$ cat src/rtl/raster_pkg.sv
// Shared definitions for the raster scan generator / capture pair.
package raster_pkg;
    localparam int RASTER_W = 16;
    localparam int RASTER_H = 16;

    typedef logic [3:0] coord_t;

    typedef enum logic [1:0] {
        IDLE,
        CAPTURE,
        DONE
    } state_t;
endpackage

$ cat src/rtl/raster_fb.sv
// Frame buffer: one write port, one registered read port (read-before-write).
module raster_fb #(
    parameter int DEPTH = 256,
    parameter int PIX_W = 8,
    parameter int AW    = 8
) (
    input  logic             clk,
    input  logic             reset,
    input  logic             wr_en,
    input  logic [AW-1:0]    wr_addr,
    input  logic [PIX_W-1:0] wr_data,
    input  logic [AW-1:0]    rd_addr,
    input  logic             rd_ok,
    output logic [PIX_W-1:0] rd_data
);
    logic [PIX_W-1:0] mem [DEPTH];

    // Pixel storage; contents deliberately survive reset.
    always_ff @(posedge clk) begin
        if (wr_en) mem[wr_addr] <= wr_data;
    end

    // Registered read; a same-cycle write to the same address is not visible yet.
    always_ff @(posedge clk or negedge reset) begin
        if (!reset) rd_data <= '0;
        else        rd_data <= rd_ok ? mem[rd_addr] : '0;
    end
endmodule

$ cat src/rtl/raster_capture.sv
// Raster stream capture: tracks scan position, checks SOF/EOL markers,
// stores pixels into a frame buffer and holds the frame until acknowledged.
module raster_capture
    import raster_pkg::*;
#(
    parameter int WIDTH  = RASTER_W,
    parameter int HEIGHT = RASTER_H,
    parameter int PIX_W  = 8
) (
    input  logic             clk,
    input  logic             reset,
    input  logic             in_valid,
    output logic             in_ready,
    input  logic [PIX_W-1:0] in_data,
    input  logic             in_sof,
    input  logic             in_eol,
    output logic [3:0]       x,
    output logic [3:0]       y,
    output logic             frame_done,
    input  logic             frame_ack,
    output logic             sync_err,
    input  logic             clear_err,
    input  logic [3:0]       rd_x,
    input  logic [3:0]       rd_y,
    output logic [PIX_W-1:0] rd_data
);
    localparam int XW = (WIDTH  > 1) ? $clog2(WIDTH)  : 1;
    localparam int YW = (HEIGHT > 1) ? $clog2(HEIGHT) : 1;
    localparam int AW = $clog2(WIDTH * HEIGHT);
    localparam coord_t X_LAST = coord_t'(WIDTH - 1);
    localparam coord_t Y_LAST = coord_t'(HEIGHT - 1);

    state_t        state, state_nx;
    coord_t        x_nx, y_nx;
    logic          xfer, wr_en, err_set, done_set, rd_ok;
    logic [AW-1:0] wr_addr, rd_addr;

    assign in_ready = (state != DONE);
    assign xfer     = in_valid && in_ready;
    assign rd_addr  = AW'(int'(rd_y) * WIDTH + int'(rd_x));
    assign rd_ok    = ((32'(rd_x) >> XW) == 32'd0) && ((32'(rd_y) >> YW) == 32'd0);

    // Next position, state, write strobe and marker checks for the current beat.
    always_comb begin
        state_nx = state;
        x_nx     = x;
        y_nx     = y;
        wr_en    = 1'b0;
        wr_addr  = AW'(int'(y) * WIDTH + int'(x));
        err_set  = 1'b0;
        done_set = 1'b0;
        case (state)
            IDLE: begin
                // Only an SOF beat starts a frame; anything else is dropped silently.
                if (xfer && in_sof) begin
                    wr_en    = 1'b1;
                    wr_addr  = '0;
                    x_nx     = coord_t'(1);
                    y_nx     = '0;
                    state_nx = CAPTURE;
                end
            end
            CAPTURE: begin
                if (xfer) begin
                    wr_en = 1'b1;
                    if (in_sof) begin
                        // SOF always re-anchors the frame at the origin.
                        wr_addr = '0;
                        x_nx    = coord_t'(1);
                        y_nx    = '0;
                        err_set = (x != '0) || (y != '0);
                    end else begin
                        err_set = in_eol != (x == X_LAST);
                        if (in_eol || x == X_LAST) begin
                            x_nx = '0;
                            if (y == Y_LAST) begin
                                y_nx     = '0;
                                state_nx = DONE;
                                done_set = 1'b1;
                            end else begin
                                y_nx = y + 4'd1;
                            end
                        end else begin
                            x_nx = x + 4'd1;
                        end
                    end
                end
            end
            DONE: begin
                if (frame_ack) state_nx = IDLE;
            end
            default: state_nx = IDLE;
        endcase
    end

    // State, position, done pulse and sticky error registers.
    always_ff @(posedge clk or negedge reset) begin
        if (!reset) begin
            state      <= IDLE;
            x          <= '0;
            y          <= '0;
            frame_done <= 1'b0;
            sync_err   <= 1'b0;
        end else begin
            state      <= state_nx;
            x          <= x_nx;
            y          <= y_nx;
            frame_done <= done_set;
            if (err_set)        sync_err <= 1'b1;
            else if (clear_err) sync_err <= 1'b0;
        end
    end

    raster_fb #(
        .DEPTH (WIDTH * HEIGHT),
        .PIX_W (PIX_W),
        .AW    (AW)
    ) u_fb (
        .clk     (clk),
        .reset   (reset),
        .wr_en   (wr_en),
        .wr_addr (wr_addr),
        .wr_data (in_data),
        .rd_addr (rd_addr),
        .rd_ok   (rd_ok),
        .rd_data (rd_data)
    );
endmodule

$ cat config.mk
export PLATFORM = asap7
export DESIGN_NAME = raster_capture
export DESIGN_NICKNAME = d
export VERILOG_FILES = /design/src/rtl/raster_pkg.sv /design/src/rtl/raster_fb.sv /design/src/rtl/raster_capture.sv
export SDC_FILE = /design/constraint.sdc
export NUM_CORES = 2
export LEC_CHECK = 0
export BUFFER_PORTS_ARGS = -buffer_cell BUFx2_ASAP7_75t_R
export CORE_ASPECT_RATIO = 1.75
export CORE_MARGIN = 1
export CORE_UTILIZATION = 55
export CORNER = WC
export DETAILED_ROUTE_END_ITERATION = 6
export HOLD_SLACK_MARGIN = 5.0
export PLACE_DENSITY_LB_ADDON = 0.08
export SYNTH_ARGS = -nofsm -noshare
export SYNTH_HDL_FRONTEND = slang
export SYNTH_SLANG_ARGS = --single-unit
$ cat constraint.sdc
# times in ps, capacitances in fF
create_clock -name clk -period 515 [get_ports clk]
set_input_delay 25.75 -clock clk [delete_from_list [all_inputs] [get_ports clk]]
set_output_delay 25.75 -clock clk [all_outputs]
set_load 1 [all_outputs]
==> impl_metrics.toml <==
[status]
status = "finished with violations"
violations = "negative setup slack"

[logic_synthesis]
yosys-top-cells-area = "DFFHQNx1 42%, AO21x1 11%, NAND2x1 8.7%, NOR2x1 6.9%, OA211x2 5.9%"
synth_compound_area_frac = 0.266
ys_seq_area_frac = 0.428
ys_types = 46
synth_warnings = 1
synth_most_common_cell = "DFFHQNx1"
ys_seq_elements = 2068
synth_top_area_cell = "DFFHQNx1"
syn_inst = 11100
synthSimpleGateAreaFrac = 0.228
synthXorXnorAreaFrac = 0.000227
synth_area_per_cell_sq_um = 0.128
yosys_most_used_dff = "DFFHQNx1"
ys_top_cells_by_count = "2048 x DFFHQNx1, 1742 x AO21x1, 1407 x NAND2x1"
netlist_area_sq_um = 1410
synthAdderAreaFrac = 0
synth_comb_area_leader = "compound AO/OA/AOI/OAI gates"
synth_top_area_frac = 0.422
synthArstFlopShare = 0.00967

[critical_path]
path_max_fanout = 12
r2r-end = "u_fb.mem[227][0]$_DFFE_PP_"
start_kind = "register"
slowest_stage = "DFFASRHQNx1"
rrSetupSlack_ps = -56
rr_startpoint = "state[1]$_DFFE_PN0P_"
path_class = "reg -> reg"
cp.required_ps = 642
path_delay_family = "simple AND/OR/NAND/NOR gates"
crit_arrival_ps = 698
crit_chain = "AND3x2, OA211x2, BUFx3, AND4x2, BUFx12f, BUFx3, NAND2x2, BUFx6f, NAND2x1, OA21x2"
cp-startpoint = "state[1]$_DFFE_PN0P_"
reg2reg_depth = 10
path_common_cell = "BUFx3"
slowest_delay_ps = 117
path_buf_inv = 4
critPathCaptureType = "register"

[sta]
relSlewSlack = 0.212
worstMarginPinSlew_ps = 252
drv_slew = 0
setup_ws_ps = -55.6
timing.fmax_mhz = 1750
hold_violations = 0
period_needed_ps = 571
final_min_period_over_clock_period = 1.11
fin_hold_ws_ps = 28.0
finClkSkew_ps = 19.9
rsz0062_at_grt = "yes"
totalNegativeSetupSlack_ps = -38913
setup-violations-final = 1839

[layout]
n_antenna_cell = 0
nets = 11500
design_area_sq_um = 1580
layoutNonFillerInstCount = 12200
final_util = 0.617
syn_to_final_growth_pct = 11.9
drive_above_1_share = 0.326

[worst_hold_path]
min_path_cells = 6
worstHoldEndpoint = "state[0]$_DFFE_PN0P_"
hp-start = "in_valid"
hp-class = "in -> reg"

[drt]
wire_per_inst_um = 3.48
wl_m4_um = 4530
drt-total-wl_um = 42300
num_vias = 105000
remaining_drc_errors = 0
first_pass_iters = 6
m3_wirelength_um = 22700
drt.antenna.violating_nets = 0
wl_m2_um = 13400
drt_iter0_drc = 2877
viasPerCell = 8.65

[place]
dpl.hpwl_um = 27900
portBuffers = 41
globalplace.congestion = 0.634
dpl.cell_count = 11700
place_ws_ps = -87.8
place_area_sq_um = 1460

[pwr]
pwr-share-comb = 0.133
intPower_mw = 6.51
power_density_nw_per_um2 = 5400
sw_frac_of_total = 0.236
power.switching_mw = 2.01
finalPower_mw = 8.54
seq_power_share = 0.491
power_frac_clock = 0.376
leakage_nw = 22600
max-vdd-ir-drop_mv = 7.67

[global_routing]
grtUsageTotal = 0.172
grt_overflow_total = 0
grt_max_degree = 56
grt_pass1_vias = 89500
grt_pass1_wl_um = 57900

[cts]
cts_tree = "built"
clk_pin_slew_worst_paths_ps = 23
worstSkewPairLatency_ps = 158
cts.sinks = 2068
cts_buffers = 101
htree_levels = 3
clockBufferDepth = 3
root_buffer = "BUFx16f"

[floorplanning]
initial_core_util = 0.552
fp.dieH_um = 69.1
std_cell_rows = 248
dieArea_sq_um = 2790
core_area_sq_um = 2560
die_x_um = 40.3
ioPinCount = 42

[flow_run]
cap_violations = 0
-- layout by cell type (no fill, tap or decap), types with 94 or more instances in the layout --
master	count
AND2x2	225
AO21x1	1742
BUFx3	182
OA211x2	717
BUFx24	113
OR2x2	168
OA21x2	737
INVx1	684
OR4x1	99
BUFx12f	94
NOR2x1	1023
AND3x1	447
DFFHQNx1	2048
NAND2x2	112
BUFx6f	408
BUFx2	516
NOR2x2	98
NAND2x1	1322
-- state kept, by name, indices dropped and copies added, names as in the netlist --
| signal | cells |
|---|---|
| frame_done | 1 |
| state | 2 |
| sync_err | 1 |
| u_fb.mem | 2048 |
| u_fb.rd_data | 8 |
| x | 4 |
| y | 4 |
-- worst register-to-register path, stage by stage (launching register included) --
cell,delay (ps)
DFFASRHQNx1,117
AND3x2,68
OA211x2,53
BUFx3,33
AND4x2,68
BUFx12f,41
BUFx3,61
NAND2x2,23
BUFx6f,37
NAND2x1,18
OA21x2,34
-- power groups by stage --
| stage | clock, mW | sequential (mW) | combinational (mW) |
|---|---|---|---|
| 6_report | 3.21 | 4.19 | 1.14 |
| 5_1_grt | 3.31 | 4.20 | 1.17 |
| 4_1_cts | 3.21 | 4.19 | 1.10 |
| 3_5_place_dp | 0 | 4.31 | 1.06 |
| 3_3_place_gp | 0 | 4.31 | 1.06 |
| 2_1_floorplan | 0 | 4.30 | 0.830 |
-- cells by family after synthesis --
family / count (synthesis)
AOI/OAI and AO/OA: 3636
and+or+nand+nor: 3626
DFF: 2068
buffers and inverters: 1733
xor gates and xnor gates: 2
other: 1
-- final cells by class --
type / count / area [sq um]
fill: 13000 / 982
multi-input combinational: 7318 / 722
sequential: 2068 / 605
timing repair buffer: 1274 / 148
clock buffer: 160 / 55.1
inverter: 691 / 30.5
tap: 621 / 18.1
clock inverter: 25 / 2.70
tie: 20 / 0.875
-- what timing repair did --
action | 4_1_cts | 5_1_grt
setup buffers | 75 | 114
endpoints found under the hold margin | 509 | 0
pin swaps | 70 | 68
hold buffers | 59 | 0
endpoints found under the setup margin | 1751 | 1934
cloned | 31 | 55
-- routing by layer --
layer / track usage / share of wire
M7: 0.000431 / 0.00033
M6: 0 / 0.00026
M5: 0.0435 / 0.039
M4: 0.0306 / 0.11
M3: 0.392 / 0.54
M2: 0.361 / 0.32
-- how the worst max path moves through the flow --
stage | end | depth (start not counted) | slack, ps
floorplan | u_fb.mem[17][6]$_DFFE_PP_ | 10 | -18
global placement | u_fb.rd_data[3]$_DFF_PN0_ | 10 | -85
detailed placement | u_fb.rd_data[3]$_DFF_PN0_ | 10 | -88
CTS | u_fb.mem[50][1]$_DFFE_PP_ | 8 | -40
global route | u_fb.mem[227][5]$_DFFE_PP_ | 10 | -68
finish | u_fb.mem[227][0]$_DFFE_PP_ | 10 | -56
Note: power is estimated with default switching activity, not from simulation.
